<file path="config.mk">
export PLATFORM = ihp-sg13g2
export DESIGN_NAME = m68k_bus_ctrl_flat
export DESIGN_NICKNAME = d
export VERILOG_FILES = /design/src/rtl/m68k_bus_pkg.sv /design/src/rtl/m68k_bus_ctrl_if.sv /design/src/rtl/m68k_bus_ctrl_sync2.sv /design/src/rtl/m68k_bus_ctrl.sv /design/src/flat_wrapper.sv
export SDC_FILE = /design/constraint.sdc
export NUM_CORES = 1
export LEC_CHECK = 0
export ABC_AREA = 1
export BUFFER_PORTS_ARGS = -buffer_cell sg13g2_buf_2
export CORE_AREA = 22 22 93 96
export CTS_BUF_LIST = sg13g2_buf_4 sg13g2_buf_8
export CTS_CLUSTER_SIZE = 8
export DETAILED_ROUTE_END_ITERATION = 10
export DIE_AREA = 0 0 115 118
export GPL_TIMING_DRIVEN = 0
export PLACE_DENSITY = 0.87
export SYNTH_ARGS = -nofsm -noshare
export SYNTH_HDL_FRONTEND = slang
export SYNTH_SLANG_ARGS = --single-unit
</file>
<file path="constraint.sdc">
create_clock -name clk16 -period 1 [get_ports clk16]
set_input_delay 0.3 -clock clk16 [delete_from_list [all_inputs] [get_ports clk16]]
set_output_delay 0.3 -clock clk16 [all_outputs]
set_load 0.01 [all_outputs]
</file>
<file path="src/rtl/m68k_bus_pkg.sv">
// Shared types and default region map for the 68000 bus-cycle controller.
// The default table covers EEPROM, RAM, an externally acknowledged IO window and one disabled slot.
package m68k_bus_pkg;

    typedef enum logic [2:0] {
        ST_IDLE,
        ST_WAIT,
        ST_EXTWAIT,
        ST_BOOTWAIT,
        ST_ACK,
        ST_BERR
    } bus_state_e;

    localparam int DEF_NUM_REGIONS = 4;

    // Region bounds are in 8 KiB units (A[23:13]); NONE has base > limit so it never hits.
    localparam logic [10:0] EEPROM_BASE  = 11'h000;
    localparam logic [10:0] EEPROM_LIMIT = 11'h001;
    localparam logic [10:0] RAM_BASE     = 11'h002;
    localparam logic [10:0] RAM_LIMIT    = 11'h007;
    localparam logic [10:0] IO_BASE      = 11'h008;
    localparam logic [10:0] IO_LIMIT     = 11'h00F;
    localparam logic [10:0] NONE_BASE    = 11'h7FF;
    localparam logic [10:0] NONE_LIMIT   = 11'h000;

    localparam logic [3:0] EEPROM_WAIT = 4'd4;
    localparam logic [3:0] RAM_WAIT    = 4'd0;
    localparam logic [3:0] IO_WAIT     = 4'd0;
    localparam logic [3:0] NONE_WAIT   = 4'd0;

    localparam logic [DEF_NUM_REGIONS*11-1:0] DEF_REGION_BASE =
        {NONE_BASE, IO_BASE, RAM_BASE, EEPROM_BASE};
    localparam logic [DEF_NUM_REGIONS*11-1:0] DEF_REGION_LIMIT =
        {NONE_LIMIT, IO_LIMIT, RAM_LIMIT, EEPROM_LIMIT};
    localparam logic [DEF_NUM_REGIONS*4-1:0] DEF_REGION_WAIT =
        {NONE_WAIT, IO_WAIT, RAM_WAIT, EEPROM_WAIT};
    localparam logic [DEF_NUM_REGIONS-1:0] DEF_REGION_EXT = 4'b0100;

    localparam int DEF_TIMEOUT = 64;

    function automatic int tcnt_width(input int timeout);
        return (timeout <= 2) ? 1 : $clog2(timeout);
    endfunction

    localparam int TCNT_W = tcnt_width(DEF_TIMEOUT);

endpackage

</file>
<file path="src/rtl/m68k_bus_ctrl_if.sv">
// CPU-side bus signals of the 68000 bus-cycle controller, grouped for the controller and the CPU model.
interface m68k_bus_ctrl_if #(
    parameter int NUM_REGIONS = 4
);
    // Handshake: the CPU holds as_n low with addr/strobes stable for the whole cycle; the
    // controller answers with exactly one of dtack_n or berr_n low and keeps it low until
    // as_n returns high. Raising as_n before any answer aborts the cycle with no answer.
    logic                   as_n;
    logic                   uds_n;
    logic                   lds_n;
    logic                   rw;
    logic [10:0]            addr;
    logic                   boot;
    logic                   dtack_trig;
    logic                   ext_dtack_n;
    logic                   dtack_n;
    logic                   berr_n;
    logic [NUM_REGIONS-1:0] cs;
    logic [NUM_REGIONS-1:0] ce_n;
    logic                   oe_n;

    modport master (
        output as_n, uds_n, lds_n, rw, addr, boot, dtack_trig, ext_dtack_n,
        input  dtack_n, berr_n, cs, ce_n, oe_n
    );

    modport slave (
        input  as_n, uds_n, lds_n, rw, addr, boot, dtack_trig, ext_dtack_n,
        output dtack_n, berr_n, cs, ce_n, oe_n
    );
endinterface

</file>
<file path="src/rtl/m68k_bus_ctrl_sync2.sv">
// Two-flop synchronizer for a vector of independent asynchronous inputs.
// Both stages reset to RST_VAL so the outputs start at the inputs' idle level.
module m68k_sync2 #(
    parameter int           W       = 1,
    parameter logic [W-1:0] RST_VAL = '0
) (
    input  logic         clk,
    input  logic         rst,
    input  logic [W-1:0] d,
    output logic [W-1:0] q
);
    logic [W-1:0] meta_q, meta_d;
    logic [W-1:0] sync_q, sync_d;

    always_comb begin
        meta_d = d;
        sync_d = meta_q;
    end

    always_ff @(posedge clk) begin
        if (rst) begin
            meta_q <= RST_VAL;
            sync_q <= RST_VAL;
        end else begin
            meta_q <= meta_d;
            sync_q <= sync_d;
        end
    end

    assign q = sync_q;
endmodule

</file>
<file path="src/rtl/m68k_bus_ctrl.sv">
// 68000 bus-cycle controller: region decode, per-region wait states or external/boot DTACK,
// bus error on unmapped or hung cycles.
module m68k_bus_ctrl
    import m68k_bus_pkg::*;
#(
    parameter int                       NUM_REGIONS  = DEF_NUM_REGIONS,
    parameter logic [NUM_REGIONS*11-1:0] REGION_BASE  = DEF_REGION_BASE,
    parameter logic [NUM_REGIONS*11-1:0] REGION_LIMIT = DEF_REGION_LIMIT,
    parameter logic [NUM_REGIONS*4-1:0]  REGION_WAIT  = DEF_REGION_WAIT,
    parameter logic [NUM_REGIONS-1:0]    REGION_EXT   = DEF_REGION_EXT,
    parameter int                       TIMEOUT      = DEF_TIMEOUT
) (
    input  logic             clk16,
    input  logic             reset,
    m68k_bus_ctrl_if.slave   bus,
    output bus_state_e       state_dbg
);
    localparam int                    TCNT_BITS = tcnt_width(TIMEOUT);
    localparam logic [TCNT_BITS-1:0] TCNT_LAST = TCNT_BITS'(TIMEOUT - 1);

    logic [2:0] sync_out;
    logic       as_s;
    logic       trig_s;
    logic       ext_s;
    logic       trig_pe;
    logic       trig_prev_q, trig_prev_d;

    m68k_sync2 #(
        .W       (3),
        .RST_VAL (3'b111)
    ) u_sync (
        .clk (clk16),
        .rst (reset),
        .d   ({bus.ext_dtack_n, bus.dtack_trig, bus.as_n}),
        .q   (sync_out)
    );

    assign {ext_s, trig_s, as_s} = sync_out;
    assign trig_pe               = trig_s & ~trig_prev_q;
    assign trig_prev_d           = trig_s;

    logic [NUM_REGIONS-1:0] hit;

    for (genvar g = 0; g < NUM_REGIONS; g++) begin : g_region
        assign hit[g] = (bus.addr >= REGION_BASE[g*11 +: 11]) &&
                        (bus.addr <= REGION_LIMIT[g*11 +: 11]);
    end

    logic [NUM_REGIONS-1:0] sel_oh;
    logic [3:0]             sel_wait;
    logic                   sel_ext;
    logic                   any_hit;

    // Walk from the top index down so the lowest hitting region is the one left standing.
    always_comb begin
        sel_oh   = '0;
        sel_wait = '0;
        sel_ext  = 1'b0;
        for (int r = NUM_REGIONS - 1; r >= 0; r--) begin
            if (hit[r]) begin
                sel_oh    = '0;
                sel_oh[r] = 1'b1;
                sel_wait  = REGION_WAIT[r*4 +: 4];
                sel_ext   = REGION_EXT[r];
            end
        end
        any_hit = |hit;
    end

    bus_state_e             state_q, state_d;
    logic [3:0]             wcnt_q, wcnt_d;
    logic [TCNT_BITS-1:0]   tcnt_q, tcnt_d;
    logic [NUM_REGIONS-1:0] cs_q, cs_d;
    logic                   dtack_n_q, dtack_n_d;
    logic                   berr_n_q, berr_n_d;
    logic                   timeout;

    assign timeout = (tcnt_q == TCNT_LAST);

    // A CPU abort (as_s high) wins over everything, then timeout, then the acknowledge.
    always_comb begin
        state_d = state_q;
        wcnt_d  = wcnt_q;
        tcnt_d  = tcnt_q;
        case (state_q)
            ST_IDLE: begin
                tcnt_d = '0;
                if (!as_s) begin
                    if (!any_hit) begin
                        state_d = ST_BERR;
                    end else if (sel_oh[0] && bus.boot) begin
                        state_d = ST_BOOTWAIT;
                    end else if (sel_ext) begin
                        state_d = ST_EXTWAIT;
                    end else begin
                        state_d = ST_WAIT;
                        wcnt_d  = sel_wait;
                    end
                end
            end
            ST_WAIT: begin
                tcnt_d = tcnt_q + TCNT_BITS'(1);
                if (as_s) begin
                    state_d = ST_IDLE;
                end else if (timeout) begin
                    state_d = ST_BERR;
                end else if (wcnt_q == 4'd0) begin
                    state_d = ST_ACK;
                end else begin
                    wcnt_d = wcnt_q - 4'd1;
                end
            end
            ST_EXTWAIT: begin
                tcnt_d = tcnt_q + TCNT_BITS'(1);
                if (as_s) begin
                    state_d = ST_IDLE;
                end else if (timeout) begin
                    state_d = ST_BERR;
                end else if (!ext_s) begin
                    state_d = ST_ACK;
                end
            end
            ST_BOOTWAIT: begin
                tcnt_d = tcnt_q + TCNT_BITS'(1);
                if (as_s) begin
                    state_d = ST_IDLE;
                end else if (timeout) begin
                    state_d = ST_BERR;
                end else if (trig_pe) begin
                    state_d = ST_ACK;
                end
            end
            ST_ACK, ST_BERR: begin
                tcnt_d = '0;
                if (as_s) begin
                    state_d = ST_IDLE;
                end
            end
            default: begin
                state_d = ST_IDLE;
                tcnt_d  = '0;
            end
        endcase
    end

    // Outputs are registered from the next state so they change on the same edge as the FSM.
    always_comb begin
        dtack_n_d = (state_d != ST_ACK);
        berr_n_d  = (state_d != ST_BERR);
        cs_d      = '0;
        case (state_d)
            ST_WAIT, ST_EXTWAIT, ST_BOOTWAIT, ST_ACK:
                cs_d = (state_q == ST_IDLE) ? sel_oh : cs_q;
            default:
                cs_d = '0;
        endcase
    end

    always_ff @(posedge clk16) begin
        if (reset) begin
            state_q     <= ST_IDLE;
            wcnt_q      <= '0;
            tcnt_q      <= '0;
            cs_q        <= '0;
            dtack_n_q   <= 1'b1;
            berr_n_q    <= 1'b1;
            trig_prev_q <= 1'b1;
        end else begin
            state_q     <= state_d;
            wcnt_q      <= wcnt_d;
            tcnt_q      <= tcnt_d;
            cs_q        <= cs_d;
            dtack_n_q   <= dtack_n_d;
            berr_n_q    <= berr_n_d;
            trig_prev_q <= trig_prev_d;
        end
    end

    assign bus.dtack_n = dtack_n_q;
    assign bus.berr_n  = berr_n_q;
    assign bus.cs      = cs_q;
    assign bus.ce_n    = ~cs_q | {NUM_REGIONS{bus.uds_n & bus.lds_n}};
    assign bus.oe_n    = bus.boot ? 1'b1 : ((|cs_q) ? ~bus.rw : 1'b1);
    assign state_dbg   = state_q;
endmodule

</file>
<file path="src/flat_wrapper.sv">
// flat-port wrapper written by rule: the top's interface ports become plain ports
module m68k_bus_ctrl_flat import m68k_bus_pkg::*;
#(
    parameter int                       NUM_REGIONS  = DEF_NUM_REGIONS,
    parameter logic [NUM_REGIONS*11-1:0] REGION_BASE  = DEF_REGION_BASE,
    parameter logic [NUM_REGIONS*11-1:0] REGION_LIMIT = DEF_REGION_LIMIT,
    parameter logic [NUM_REGIONS*4-1:0]  REGION_WAIT  = DEF_REGION_WAIT,
    parameter logic [NUM_REGIONS-1:0]    REGION_EXT   = DEF_REGION_EXT,
    parameter int                       TIMEOUT      = DEF_TIMEOUT
)
  (clk16, reset, state_dbg, bus_as_n, bus_uds_n, bus_lds_n, bus_rw, bus_addr, bus_boot, bus_dtack_trig, bus_ext_dtack_n, bus_dtack_n, bus_berr_n, bus_cs, bus_ce_n, bus_oe_n);
  m68k_bus_ctrl_if #(.NUM_REGIONS(NUM_REGIONS)) bus_i ();
  input  logic clk16;
  input  logic reset;
  output bus_state_e state_dbg;
  input wire logic [$bits(bus_i.as_n)-1:0] bus_as_n;
  input wire logic [$bits(bus_i.uds_n)-1:0] bus_uds_n;
  input wire logic [$bits(bus_i.lds_n)-1:0] bus_lds_n;
  input wire logic [$bits(bus_i.rw)-1:0] bus_rw;
  input wire logic [$bits(bus_i.addr)-1:0] bus_addr;
  input wire logic [$bits(bus_i.boot)-1:0] bus_boot;
  input wire logic [$bits(bus_i.dtack_trig)-1:0] bus_dtack_trig;
  input wire logic [$bits(bus_i.ext_dtack_n)-1:0] bus_ext_dtack_n;
  output wire logic [$bits(bus_i.dtack_n)-1:0] bus_dtack_n;
  output wire logic [$bits(bus_i.berr_n)-1:0] bus_berr_n;
  output wire logic [$bits(bus_i.cs)-1:0] bus_cs;
  output wire logic [$bits(bus_i.ce_n)-1:0] bus_ce_n;
  output wire logic [$bits(bus_i.oe_n)-1:0] bus_oe_n;
  assign bus_i.as_n = bus_as_n;
  assign bus_i.uds_n = bus_uds_n;
  assign bus_i.lds_n = bus_lds_n;
  assign bus_i.rw = bus_rw;
  assign bus_i.addr = bus_addr;
  assign bus_i.boot = bus_boot;
  assign bus_i.dtack_trig = bus_dtack_trig;
  assign bus_i.ext_dtack_n = bus_ext_dtack_n;
  assign bus_dtack_n = bus_i.dtack_n;
  assign bus_berr_n = bus_i.berr_n;
  assign bus_cs = bus_i.cs;
  assign bus_ce_n = bus_i.ce_n;
  assign bus_oe_n = bus_i.oe_n;
  m68k_bus_ctrl #(.NUM_REGIONS(NUM_REGIONS), .REGION_BASE(REGION_BASE), .REGION_LIMIT(REGION_LIMIT), .REGION_WAIT(REGION_WAIT), .REGION_EXT(REGION_EXT), .TIMEOUT(TIMEOUT)) u_core (.clk16(clk16), .reset(reset), .bus(bus_i), .state_dbg(state_dbg));
endmodule
</file>
==> results of run 1 <==
==> kinds of logic after synthesis <==
| logic type | Yosys count | synth area share |
|---|---|---|
| other | 2 | 0.00608 |
| flip-flops | 25 | 0.513 |
| AND/OR/NAND/NOR | 98 | 0.369 |
| AO/OA/AOI/OAI | 14 | 0.0540 |
| buffers and inverters | 22 | 0.0578 |
==> through the flow <==
stage | instance area (µm²) | cells | TNS [ps] | worst slack (ps) | power, mW
3_3_place_gp | 2840 | 216 | -1920 | -245 | 1.44
5_1_grt | 3240 | 257 | -964 | -148 | 1.92
4_1_cts | 3160 | 249 | -179 | -41.1 | 1.86
3_5_place_dp | 2850 | 217 | -2440 | -263 | 1.45
6_report | 3240 | 257 | -360 | -65.4 | 1.85
2_1_floorplan | 2570 | 186 | -463 | -89.5 | 1.41
==> cell type report <==
class,instances,area (µm²)
buffer,2,14.5
timing repair buffer,63,533
fill,272,1830
clock buffer,5,72.6
sequential,25,1240
inverter,20,131
multi-input combinational,112,1040
tie,27,196
clock inverter,3,16.3
==> sequential cells by signal (all words and copies together) (netlist names), 3 cells and up <==
name,flops
u_core.wcnt_q,4
u_core.tcnt_q,6
u_core.bus.cs,3
u_core.u_sync.q,3
u_core.u_sync.meta_q,3
u_core.state_dbg,3
==> per-layer routing <==
metal / global-route usage / vias to the layer above / routed length (µm)
Metal5: 0 / - / 0
Metal4: 0.00175 / 0 / 175
Metal3: 0.0683 / 33 / 1850
Metal2: 0.121 / 493 / 2410
Metal1: - / 687 / -
==> worst max path at each step <==
stage,from,endpoint,slack (ps),cells past startpoint
after floorplan,bus_addr[9],u_core.wcnt_q[1],-90,11
final,u_core.state_dbg[2],u_core.bus.cs[2],-70,11
after global routing,u_core.state_dbg[2],u_core.bus.cs[2],-150,11
after detailed placement,bus_addr[4],u_core.wcnt_q[1],-260,12
after global placement,bus_addr[9],u_core.wcnt_q[1],-250,12
after CTS,u_core.state_dbg[1],u_core.bus.cs[2],-40,11
==> cell usage after synthesis <==
| library cell | instances | share of area |
|---|---|---|
| sg13g2_o21ai_1 | 8 | 0.030 |
| sg13g2_a21oi_1 | 5 | 0.019 |
| sg13g2_nand2_1 | 17 | 0.052 |
| sg13g2_tiehi | 1 | 0.0030 |
| sg13g2_nor2b_1 | 8 | 0.030 |
| sg13g2_inv_1 | 14 | 0.032 |
| sg13g2_nor3_1 | 10 | 0.038 |
| sg13g2_nand2b_1 | 8 | 0.030 |
| sg13g2_nand2_2 | 9 | 0.041 |
| sg13g2_nor3_2 | 1 | 0.0068 |
| sg13g2_nand4_1 | 2 | 0.0091 |
| sg13g2_nor2_2 | 11 | 0.050 |
| sg13g2_nor2_1 | 20 | 0.061 |
| sg13g2_buf_1 | 2 | 0.0061 |
| sg13g2_and2_1 | 1 | 0.0038 |
| sg13g2_tielo | 1 | 0.0030 |
| sg13g2_nor2b_2 | 3 | 0.016 |
| sg13g2_inv_2 | 5 | 0.015 |
| sg13g2_a22oi_1 | 1 | 0.0045 |
| sg13g2_inv_4 | 1 | 0.0046 |
| sg13g2_dfrbpq_1 | 25 | 0.51 |
| sg13g2_nand3_1 | 8 | 0.030 |
==> power by group <==
part / switching (mW) / internal [mW] / total (mW)
combinational: 0.0600 / 0.0525 / 0.113
clock: 0.211 / 0.194 / 0.405
sequential: 0.00459 / 1.33 / 1.34
==> worst max-delay path: stages (launching register included) <==
cell and delay [ps]:
sg13g2_dfrbpq_2 220, sg13g2_inv_2 40, sg13g2_nand3_1 50, sg13g2_buf_4 100
sg13g2_nor2_2 40, sg13g2_nor2_2 90, sg13g2_nand2_2 60, sg13g2_nor2_2 80
sg13g2_nand3_1 100, sg13g2_nand2_1 70, sg13g2_nor2b_2 40, sg13g2_nor2b_1 50
==> timing repair <==
action | CTS | global route
pin swaps | 9 | 6
cloned | 0 | 0
hold buffers | 0 | 0
resized for setup | 11 | 8
setup endpoints to repair | 8 | 11
setup buffers | 24 | 9
==> results.txt, run 1 <==
----------------------------------------------------
[Status]
  Run status ... finished with violations
  Violations in the final reports ... negative setup slack

[Finish]
  Area Growth Syn to Fin ... 35.8%
  Leading cell types in the layout, fill and taps excluded ... sg13g2_buf_1 (34), sg13g2_buf_2 (29), sg13g2_tiehi (26), sg13g2_nor2_1 (17), sg13g2_dfrbpq_1 (17)
  Fraction of final layout cells with drive strength greater than 1 ... 0.323
  Final #Nets ... 276
  Finished Core Util ... 0.639
  Most common cell after layout, fill and taps aside ... sg13g2_buf_1
  Total inserted antenna cells ... 0

[Worst setup path]
  Worst Reg2Reg Path Length in Cells ... 11
  Arrival @ worst endpoint ... 1140 ps
  Worst Path Max Fanout ... 5
  Worst setup slack for register-to-register paths ... -70 ps
  Data required time of the critical path ... 1080 ps
  Reg2Reg Launch Point ... u_core.state_dbg[2]
  Capture point of the worst reg-to-reg path ... u_core.bus.cs[2]
  Class of the most critical setup path ... reg -> reg
  Startpoint Class ... register
  Element type at the critical path end ... register

[Timing]
  Final setup viols ... 7
  Final Hold Violating Endpoints ... 0
  Slew Limit Fails ... 0
  Number of max-fanout violations in the final report ... 0
  Setup Skew ... 2.69 ps
  Minimum setup slack in the final design ... -65.4 ps
  Max-slew headroom ... 0.933
  Setup repair after global routing missed its margin ... true
  Measured slew at the worst slew-check pin ... 168 ps
  Share of the clock period used by the worst path ... 1.07
  Worst hold-check slack ... 255 ps
  Time the final worst path needs with I/O delays and setup ... 1070 ps
  Highest Clock Rate ... 939 MHz

[Synthesis]
  Sequential cell area fraction in the yosys report ... 0.513
  Yosys warning total ... 1
  Summed instance area of the synthesized netlist ... 2390 µm²
  Post-Syn Area per Cell ... 14.8 µm²
  Count of unique library cells instantiated by Yosys ... 22
  Gate Count Post-Synth ... 161
  Post-synthesis register bit count ... 25

[Clock tree]
  Clock latency reported for the late side of the worst-skew pair ... 200 ps
  Clock Sink Count ... 25
  Root cell of the clock tree ... sg13g2_buf_4
  Number of buffers on the longest clock path ... 2
  Clock H-tree levels ... 2
  CTS tree ... built
  TritonCTS Buffers ... 5
  Reg clk slew, reported paths ... 50 ps

[Global route]
  Number of antenna violations at the first check in global routing ... 0
  Wire length of the first global-routing pass ... 6.67 mm
  Vias in the first global route ... 1150
  Maximum number of pins on one net before global-route repair ... 9
  Total global routing overflow ... 0
  Global-route usage over all layers ... 0.0462

[Die]
  Die height ... 118 µm
  Die Outline Area ... 13600 µm²
  Initial Util ... 0.471
  Number of core rows ... 19
  Number of well taps ... 0
  Area of the placeable core ... 5070 µm²
  # IOs ... 34
  Die X-Extent ... 115 µm

[Detailed routing]
  Post-route DRC ... 0
  DR pass1 iterations ... 5
  WL/cell ... 17.2 µm
  Routed vias ... 1213
  Iter 0 DRT Violations ... 49
  Total wirelength of the detailed-routed design ... 4.43 mm
  Final ANT Viol Nets ... 0
  Via density per instance ... 4.72

[Power and ir drop]
  Static leakage ... 131 nW
  Power density over cell area ... 572 nW/µm²
  Worst voltage drop across the vdd grid ... 0.00824 V

[Run]
  Number of violations of the max-capacitance limit ... 0

[Placed design]
  Global placer's final weighted congestion ... 0.478
  Final HPWL from detailed placement ... 3.19 mm
  Port Buf Inserts ... 30

[Worst hold path]
  Worst hold stages ... 2
  Worst Min Path Start ... reset
  Worst hold-check path type ... in -> reg
  Hold-critical path endpoint ... u_core.wcnt_q[0]

----------------------------------------------------
Note: power is estimated with default switching activity, not from simulation.
==> inputs of run 2 (changes only) <==
--- a/config.mk
+++ b/config.mk
@@ -13,7 +13,7 @@
 export DETAILED_ROUTE_END_ITERATION = 10
 export DIE_AREA = 0 0 115 118
 export GPL_TIMING_DRIVEN = 0
-export PLACE_DENSITY = 0.87
+export PLACE_DENSITY = 0.85
 export SYNTH_ARGS = -nofsm -noshare
 export SYNTH_HDL_FRONTEND = slang
 export SYNTH_SLANG_ARGS = --single-unit
==> constraint.sdc (replaced) <==
create_clock -name clk16 -period 1.1 [get_ports clk16]
set_input_delay 0.33 -clock clk16 [delete_from_list [all_inputs] [get_ports clk16]]
set_output_delay 0.33 -clock clk16 [all_outputs]
set_load 0.01 [all_outputs]
==> results.txt, run 2 (synthesis gave the netlist of run 1 again) <==
----------------------------------------------------
[Worst setup path]
  Data required time of the critical path ... 1170 ps (+90 ps)
  Number of buffer and inverter stages on the critical path ... 1 (-1)
  Most frequent cell on the critical path ... sg13g2_nor2_2
  Crit-path max cell delay ... 120 ps (-100 ps)
  Reg2Reg Launch Point ... u_core.state_dbg[1]
  Worst setup slack for register-to-register paths ... 40 ps (+110 ps)
  Arrival @ worst endpoint ... 1160 ps (+20 ps)
  Worst Path Max Fanout ... 6 (+1)
  Start point of the critical path ... bus_addr[10]
  Class of the most critical setup path ... in -> reg
  Cell type group with the largest total delay on the critical path ... simple AND/OR/NAND/NOR gates
  Cell with the largest stage delay on the worst path ... sg13g2_nor2_2
  Critical path depth ... 12 (+1)
  Ordered list of cells on the worst path ... buf_16, nor2_2, nand2_2, nor2_2, nor2_2, nor2_2, nand2_2, nor2_2, nand2_2, nor2_2, nor2_1, nor2_1
  Element type at the critical path end ... register
  Capture point of the worst reg-to-reg path ... u_core.wcnt_q[2]
  Startpoint Class ... input pin
  Worst Reg2Reg Path Length in Cells ... 11 (unchanged)

[Clock tree]
  TritonCTS Buffers ... 5 (unchanged)
  Number of buffers on the longest clock path ... 2 (unchanged)
  Clock H-tree levels ... 2 (unchanged)
  Post-CTS Hold Fix Bufs ... 0 (unchanged)
  Reg clk slew, reported paths ... 50 ps (about the same)
  Root cell of the clock tree ... sg13g2_buf_4
  CTS tree ... built
  Clock Sink Count ... 25 (unchanged)
  Clock latency reported for the late side of the worst-skew pair ... 190 ps (about the same)

[Finish]
  Fillers ... 276 (+1.5%)
  Final #Nets ... 258 (-6.5%)
  Largest register by flop count ... u_core.tcnt_q
  Total inserted antenna cells ... 0 (unchanged)
  Post-Layout Cell Count ... 239 (-7.0%)
  Largest registers ... u_core.tcnt_q: 6 flops, u_core.wcnt_q: 4 flops
  Leading cell types in the layout, fill and taps excluded ... sg13g2_buf_2 (29), sg13g2_tiehi (26), sg13g2_dfrbpq_1 (20), sg13g2_nor2_1 (19), sg13g2_inv_1 (17)
  Max FFs per register ... 6 (unchanged)
  Area Growth Syn to Fin ... 30.8%
  Fraction of final layout cells with drive strength greater than 1 ... 0.318 (-0.00497)
  Most common cell after layout, fill and taps aside ... sg13g2_buf_2
  Finished Core Util ... 0.616 (-0.0236)

[Die]
  Area of the placeable core ... 5070 µm² (unchanged)
  Die height ... 118 µm (unchanged)
  # IOs ... 34 (unchanged)
  Number of core rows ... 19 (unchanged)
  Number of well taps ... 0 (unchanged)
  Initial Util ... 0.471 (unchanged)
  Die X-Extent ... 115 µm (unchanged)
  Die Outline Area ... 13600 µm² (unchanged)

[Timing]
  Setup repair after global routing missed its margin ... true
  Measured slew at the worst slew-check pin ... 179 ps (+10.8 ps)
  Setup Skew ... 3.36 ps (+0.671 ps)
  Share of the clock period used by the worst path ... 0.988
  Worst hold-check slack ... 269 ps (+13.6 ps)
  Time the final worst path needs with I/O delays and setup ... 1090 ps
  Setup TNS after final layout ... 0 ps (+360 ps)
  Number of max-fanout violations in the final report ... 0 (unchanged)
  Slew Limit Fails ... 0 (unchanged)
  Max-slew headroom ... 0.929 (-0.00431)
  Highest Clock Rate ... 920 MHz
  Final setup viols ... 0 (-7)
  Minimum setup slack in the final design ... 12.7 ps (+78.1 ps)
  Final Hold Violating Endpoints ... 0 (unchanged)

[Placed design]
  Placement-stage worst setup slack ... -185 ps (+78.0 ps)
  Number of instances in the placed design ... 217 (unchanged)
  Port Buf Inserts ... 30 (unchanged)
  Final HPWL from detailed placement ... 3.20 mm (+0.47%)
  Global placer's final weighted congestion ... 0.488 (+2.0%)

[Worst hold path]
  Worst Min Path Start ... u_core.u_sync.meta_q[1]
  Worst hold stages ... 1 (-1)
  Worst hold-check path type ... reg -> reg
  Hold-critical path endpoint ... u_core.u_sync.q[1]

[Detailed routing]
  WL/cell ... 17.0 µm (-1.4%)
  Via density per instance ... 4.69 (-0.54%)
  Routed vias ... 1122 (-7.5%)
  DR pass1 iterations ... 4 (-1)
  Post-route DRC ... 0 (unchanged)
  WL Metal3 ... 1.84 mm (-0.54%)
  Iter 0 DRT Violations ... 61 (+24%)
  Total wirelength of the detailed-routed design ... 4.06 mm (-8.3%)
  Metal2 wire length ... 2.13 mm (-12%)
  Final ANT Viol Nets ... 0 (unchanged)
  Detailed-routed wire length on Metal4 ... 96 µm (-45%)

[Power and ir drop]
  Power density over cell area ... 539 nW/µm² (-5.8%)
  Static leakage ... 137 nW (+4.6%)
  Worst voltage drop across the vdd grid ... 0.00427 V (-48%)

[Global route]
  Vias in the first global route ... 1101 (-4.3%)
  Total global routing overflow ... 0 (unchanged)
  Number of antenna violations at the first check in global routing ... 0 (unchanged)
  Global-route usage over all layers ... 0.0405 (-0.00573)
  Maximum number of pins on one net before global-route repair ... 9 (unchanged)
  Wire length of the first global-routing pass ... 5.90 mm (-12%)

[Run]
  Number of violations of the max-capacitance limit ... 0 (unchanged)

[Status]
  Run status ... complete, no violations

----------------------------------------------------
run 2: layout make-up:
type                       count  area [µm²]  area share
timing repair buffer          45         434       0.139
buffer                         2        14.5     0.00465
sequential                    25        1230       0.395
clock buffer                   5        72.6      0.0233
clock inverter                 3        16.3     0.00523
inverter                      20         123      0.0395
tie                           27         196      0.0628
multi-input combinational    112        1030       0.330
run 2: metrics by stage:
step	power [mW]	area, µm²
floorplan	1.28	2570
global placement	1.31	2840
detailed placement	1.31	2850
CTS	1.69	2960
global route	1.73	3120
finish	1.68	3120
run 2: report_power, final:
part	total [mW]	switching, mW	internal, mW
Combinational	0.104	0.0525	0.0513
Clock	0.364	0.188	0.176
Sequential	1.21	0.00397	1.21
run 2: worst reg2reg max path: stages (launching register included):
cell and delay [ps]:
sg13g2_dfrbpq_2 230, sg13g2_inv_2 40, sg13g2_nand3_1 60, sg13g2_buf_2 90, sg13g2_nor2_2 40, sg13g2_nor2_2 80
sg13g2_nand2_2 60, sg13g2_nor2_2 80, sg13g2_nand2_2 100, sg13g2_nor2_2 80, sg13g2_nor2_1 40, sg13g2_nor2_1 50
run 2: timing repair:
action,4_1_cts,5_1_grt
hold endpoints to repair,0,0
endpoints found under the setup margin,3,8
resized for setup,3,11
pin swaps,1,9
setup buffers,3,11
run 2: worst max path at each step:
stage	endpoint	slack, ps
2_1_floorplan	u_core.wcnt_q[1]	-20
5_1_grt	u_core.bus.cs[2]	-70
6_report	u_core.wcnt_q[2]	10
3_3_place_gp	u_core.wcnt_q[1]	-170
3_5_place_dp	u_core.wcnt_q[1]	-190
4_1_cts	u_core.bus.cs[2]	7
run 2: routing by layer:
layer / GRT usage / share of wire / up-vias
Metal1: - / - / 653
Metal2: 0.0907 / 0.52 / 450
Metal3: 0.0727 / 0.45 / 19
Metal4: 0 / 0.024 / 0
Metal5: 0 / 0 / -
==> inputs of run 3 (changes only) <==
--- a/config.mk
+++ b/config.mk
@@ -5,7 +5,6 @@
 export SDC_FILE = /design/constraint.sdc
 export NUM_CORES = 1
 export LEC_CHECK = 0
-export ABC_AREA = 1
 export BUFFER_PORTS_ARGS = -buffer_cell sg13g2_buf_2
 export CORE_AREA = 22 22 93 96
 export CTS_BUF_LIST = sg13g2_buf_4 sg13g2_buf_8
==> results.txt, run 3 <==
----------------------------------------------------
[Status]
  Run status ... finished with violations
  Violations in the final reports ... negative setup slack

[Clock tree]
  Clock Sink Count ... 25 (unchanged)
  CTS tree ... built
  Clock H-tree levels ... 2 (unchanged)
  Number of buffers on the longest clock path ... 2 (unchanged)
  TritonCTS Buffers ... 5 (unchanged)
  Reg clk slew, reported paths ... 50 ps (about the same)
  Root cell of the clock tree ... sg13g2_buf_4
  Post-CTS Hold Fix Bufs ... 0 (unchanged)
  Clock latency reported for the late side of the worst-skew pair ... 190 ps (about the same)

[Finish]
  Final instance area ... 3260 µm² (+4.5%)
  Fraction of final layout cells with drive strength greater than 1 ... 0.252 (-0.0659)
  Finished Core Util ... 0.644 (+0.0279)
  Post-Layout Cell Count ... 234 (-2.1%)
  Leading cell types in the layout, fill and taps excluded ... sg13g2_buf_2 (33), sg13g2_tiehi (26), sg13g2_buf_1 (22), sg13g2_dfrbpq_1 (20)
  Area Growth Syn to Fin ... 35.6%
  Total inserted antenna cells ... 0 (unchanged)
  Final #Nets ... 253 (-1.9%)
  Largest register by flop count ... u_core.tcnt_q
  Most common cell after layout, fill and taps aside ... sg13g2_buf_2
  Max FFs per register ... 6 (unchanged)
  Largest registers ... u_core.tcnt_q: 6 flops, u_core.wcnt_q: 4 flops

[Timing]
  Final Hold Violating Endpoints ... 0 (unchanged)
  Final setup viols ... 6 (+6)
  Minimum setup slack in the final design ... -80.9 ps (-93.6 ps)
  Setup Skew ... 3.99 ps (+0.630 ps)
  Setup repair after global routing missed its margin ... true
  Highest Clock Rate ... 847 MHz (-7.9%)
  Setup TNS after final layout ... -372 ps (-372 ps)
  Measured slew at the worst slew-check pin ... 311 ps (+132 ps)
  Number of max-fanout violations in the final report ... 0 (unchanged)
  Worst hold-check slack ... 286 ps (+16.9 ps)
  Slew Limit Fails ... 0 (unchanged)
  Max-slew headroom ... 0.876 (-0.0527)
  Share of the clock period used by the worst path ... 1.07 (+0.0851)
  Time the final worst path needs with I/O delays and setup ... 1180 ps (+93.6 ps)

[Worst setup path]
  Class of the most critical setup path ... in -> reg
  Arrival @ worst endpoint ... 1260 ps (+100 ps)
  Reg2Reg Launch Point ... u_core.state_dbg[2]
  Cell with the largest stage delay on the worst path ... sg13g2_a221oi_1
  Data required time of the critical path ... 1180 ps (about the same)
  Start point of the critical path ... bus_addr[6]
  Worst Path Max Fanout ... 4 (-2)
  Crit-path max cell delay ... 220 ps (+100 ps)
  Cell type group with the largest total delay on the critical path ... simple AND/OR/NAND/NOR gates
  Element type at the critical path end ... register
  Number of buffer and inverter stages on the critical path ... 3 (+2)
  Ordered list of cells on the worst path ... buf_16, nor4_2, nand3_1, a221oi_1, buf_1, buf_2, or3_2
  Worst Reg2Reg Path Length in Cells ... 7 (-4)
  Startpoint Class ... input pin
  Critical path depth ... 7 (-5)

[Power and ir drop]
  Cell internal pwr ... 1.44 mW (about the same)
  Proportion of power drawn by the clock network ... 0.221 (+0.005)
  Power density over cell area ... 519 nW/µm² (-3.7%)
  Combinational share of power ... 0.063 (about the same)
  Power spent charging and discharging nets ... 256 µW (+4.9%)
  Worst voltage drop across the vdd grid ... 0.00508 V (+19%)
  Static leakage ... 131 nW (-3.8%)
  Proportion of total power due to net switching ... 0.151 (+0.00609)
  Sequential group share of total power ... 0.716 (-0.006)

[Placed design]
  Global placer's final weighted congestion ... 0.480 (-1.6%)
  Port Buf Inserts ... 30 (unchanged)
  Final HPWL from detailed placement ... 3.56 mm (+11%)
  Number of instances in the placed design ... 207 (-4.6%)
  Placed Instance Area ... 2890 µm² (+1.5%)

[Die]
  Area of the placeable core ... 5070 µm² (unchanged)
  # IOs ... 34 (unchanged)
  Die Outline Area ... 13600 µm² (unchanged)
  Number of well taps ... 0 (unchanged)
  Number of core rows ... 19 (unchanged)
  Die height ... 118 µm (unchanged)
  Initial Util ... 0.475 (+0.00394)
  Die X-Extent ... 115 µm (unchanged)

[Worst hold path]
  Worst Min Path Start ... u_core.u_sync.meta_q[2]
  Worst hold stages ... 1 (unchanged)
  Worst hold-check path type ... reg -> reg

[Synthesis]
  Cell types with the highest counts after synthesis ... sg13g2_dfrbpq_1 (25), sg13g2_nor2_1 (16), sg13g2_nand2_1 (12), sg13g2_or2_1 (12), sg13g2_a21oi_1 (8)
  Post-synthesis register bit count ... 25 (unchanged)
  Sequential cell area fraction in the yosys report ... 0.509 (-0.00423)
  Top-area cell type share of the netlist area ... 0.509 (-0.00423)
  Top_reg_cell synth ... sg13g2_dfrbpq_1
  Top cells by area, synth ... sg13g2_dfrbpq_1 (51%), sg13g2_nor2_1 (4.8%), sg13g2_or2_1 (4.5%)
  Summed instance area of the synthesized netlist ... 2410 µm² (+0.84%)
  Cell with the most instances after synthesis ... sg13g2_dfrbpq_1
  Yosys warning total ... 1 (unchanged)
  Cell accounting for the most synthesized area ... sg13g2_dfrbpq_1
  Post-Syn Area per Cell ... 16.3 µm² (+9.7%)
  Gate Count Post-Synth ... 148 (-8.1%)
  Count of unique library cells instantiated by Yosys ... 30 (+36%)

[Global route]
  Wire length of the first global-routing pass ... 7.08 mm (+20%)
  Global-route usage over all layers ... 0.0487 (+0.00820)
  Maximum number of pins on one net before global-route repair ... 9 (unchanged)
  Vias in the first global route ... 1121 (+1.8%)
  Total global routing overflow ... 0 (unchanged)
  Number of antenna violations at the first check in global routing ... 0 (unchanged)

[Detailed routing]
  Total wirelength of the detailed-routed design ... 4.88 mm (+20%)
  WL/cell ... 20.8 µm (+23%)
  DR pass1 iterations ... 4 (unchanged)
  Iter 0 DRT Violations ... 60 (-1.6%)
  Post-route DRC ... 0 (unchanged)
  Routed vias ... 1264 (+13%)
  Via density per instance ... 5.40 (+15%)
  Final ANT Viol Nets ... 0 (unchanged)

[Run]
  Number of violations of the max-capacitance limit ... 0 (unchanged)

----------------------------------------------------
## run 3: changes by cell type in the layout (fill, tap and decap cells not counted), moves of 5 or more
cell            change
sg13g2_nand2_2     -11
sg13g2_inv_1       -11
sg13g2_nor2_1       -7
sg13g2_inv_2        -5
sg13g2_buf_1        +6
sg13g2_or2_1       +12
sg13g2_nor2_2       -8
sg13g2_and2_1       +6
## run 3: worst register-to-register path: stages (launching register included)
cell and delay [ps]:
sg13g2_dfrbpq_1 210, sg13g2_buf_2 140, sg13g2_nand2b_1 100, sg13g2_o21ai_1 60, sg13g2_a221oi_1 220, sg13g2_buf_1 130, sg13g2_buf_2 90, sg13g2_or3_2 80
## run 3: cells by family (layout without fill, tap and decap cells)
kind of cell | count (synthesis) | in the layout | synth area share
multiplexers | 1 | 1 | 0.00754
AND/OR/NAND/NOR | 80 | 80 | 0.306
other | 2 | 27 | 0.00603
AO/OA/AOI/OAI | 26 | 26 | 0.116
XOR/XNOR | 5 | 5 | 0.0302
buffers and inverters | 9 | 70 | 0.0249
flip-flops | 25 | 25 | 0.509
## run 3: repair_timing
item / 4_1_cts / 5_1_grt
setup buffers: 12 / 9
endpoints found under the setup margin: 15 / 10
pin swaps: 6 / 5
gates resized for setup: 18 / 8
## run 3: path summary, 6_finish.rpt
| check | endpoint | slack [ps] |
|---|---|---|
| worst max register to register | u_core.bus.berr_n | -50 |
| worst min-delay path | u_core.u_sync.q[2] | 290 |
| worst min register to register | u_core.u_sync.q[2] | 290 |
| worst max-delay path | u_core.bus.berr_n | -80 |
## run 3: layout make-up
type | count | area (µm²)
Clock buffer | 5 | 72.6
Timing Repair Buffer | 54 | 539
Buffer | 5 | 36.3
Tie cell | 27 | 196
Inverter | 3 | 16.3
Clock inverter | 3 | 16.3
Fill cell | 254 | 1810
Multi-Input combinational cell | 112 | 1150
Sequential cell | 25 | 1230
## run 3: power by group through the flow
stage / Clock (mW) / Combinational [mW] / Sequential, mW
2_1_floorplan: 0 / 0.0482 / 1.23
3_3_place_gp: 0 / 0.0821 / 1.23
3_5_place_dp: 0 / 0.0869 / 1.23
4_1_cts: 0.385 / 0.100 / 1.21
5_1_grt: 0.421 / 0.117 / 1.21
6_report: 0.374 / 0.106 / 1.21
## run 3: metal layers
layer / routed length (µm) / GRT usage / share of wire / vias to the layer above
Metal2: 2460 / 0.125 / 0.50 / 531
Metal3: 2100 / 0.0746 / 0.43 / 59
Metal5: 0 / 0 / 0 / -
Metal1: - / - / - / 674
Metal4: 318 / 0 / 0.065 / 0
## run 3: through the flow
step | worst slack (ps) | power, mW
2_1_floorplan | -89.2 | 1.27
3_3_place_gp | -339 | 1.31
3_5_place_dp | -419 | 1.31
4_1_cts | -24.5 | 1.70
5_1_grt | -130 | 1.75
6_report | -80.9 | 1.69
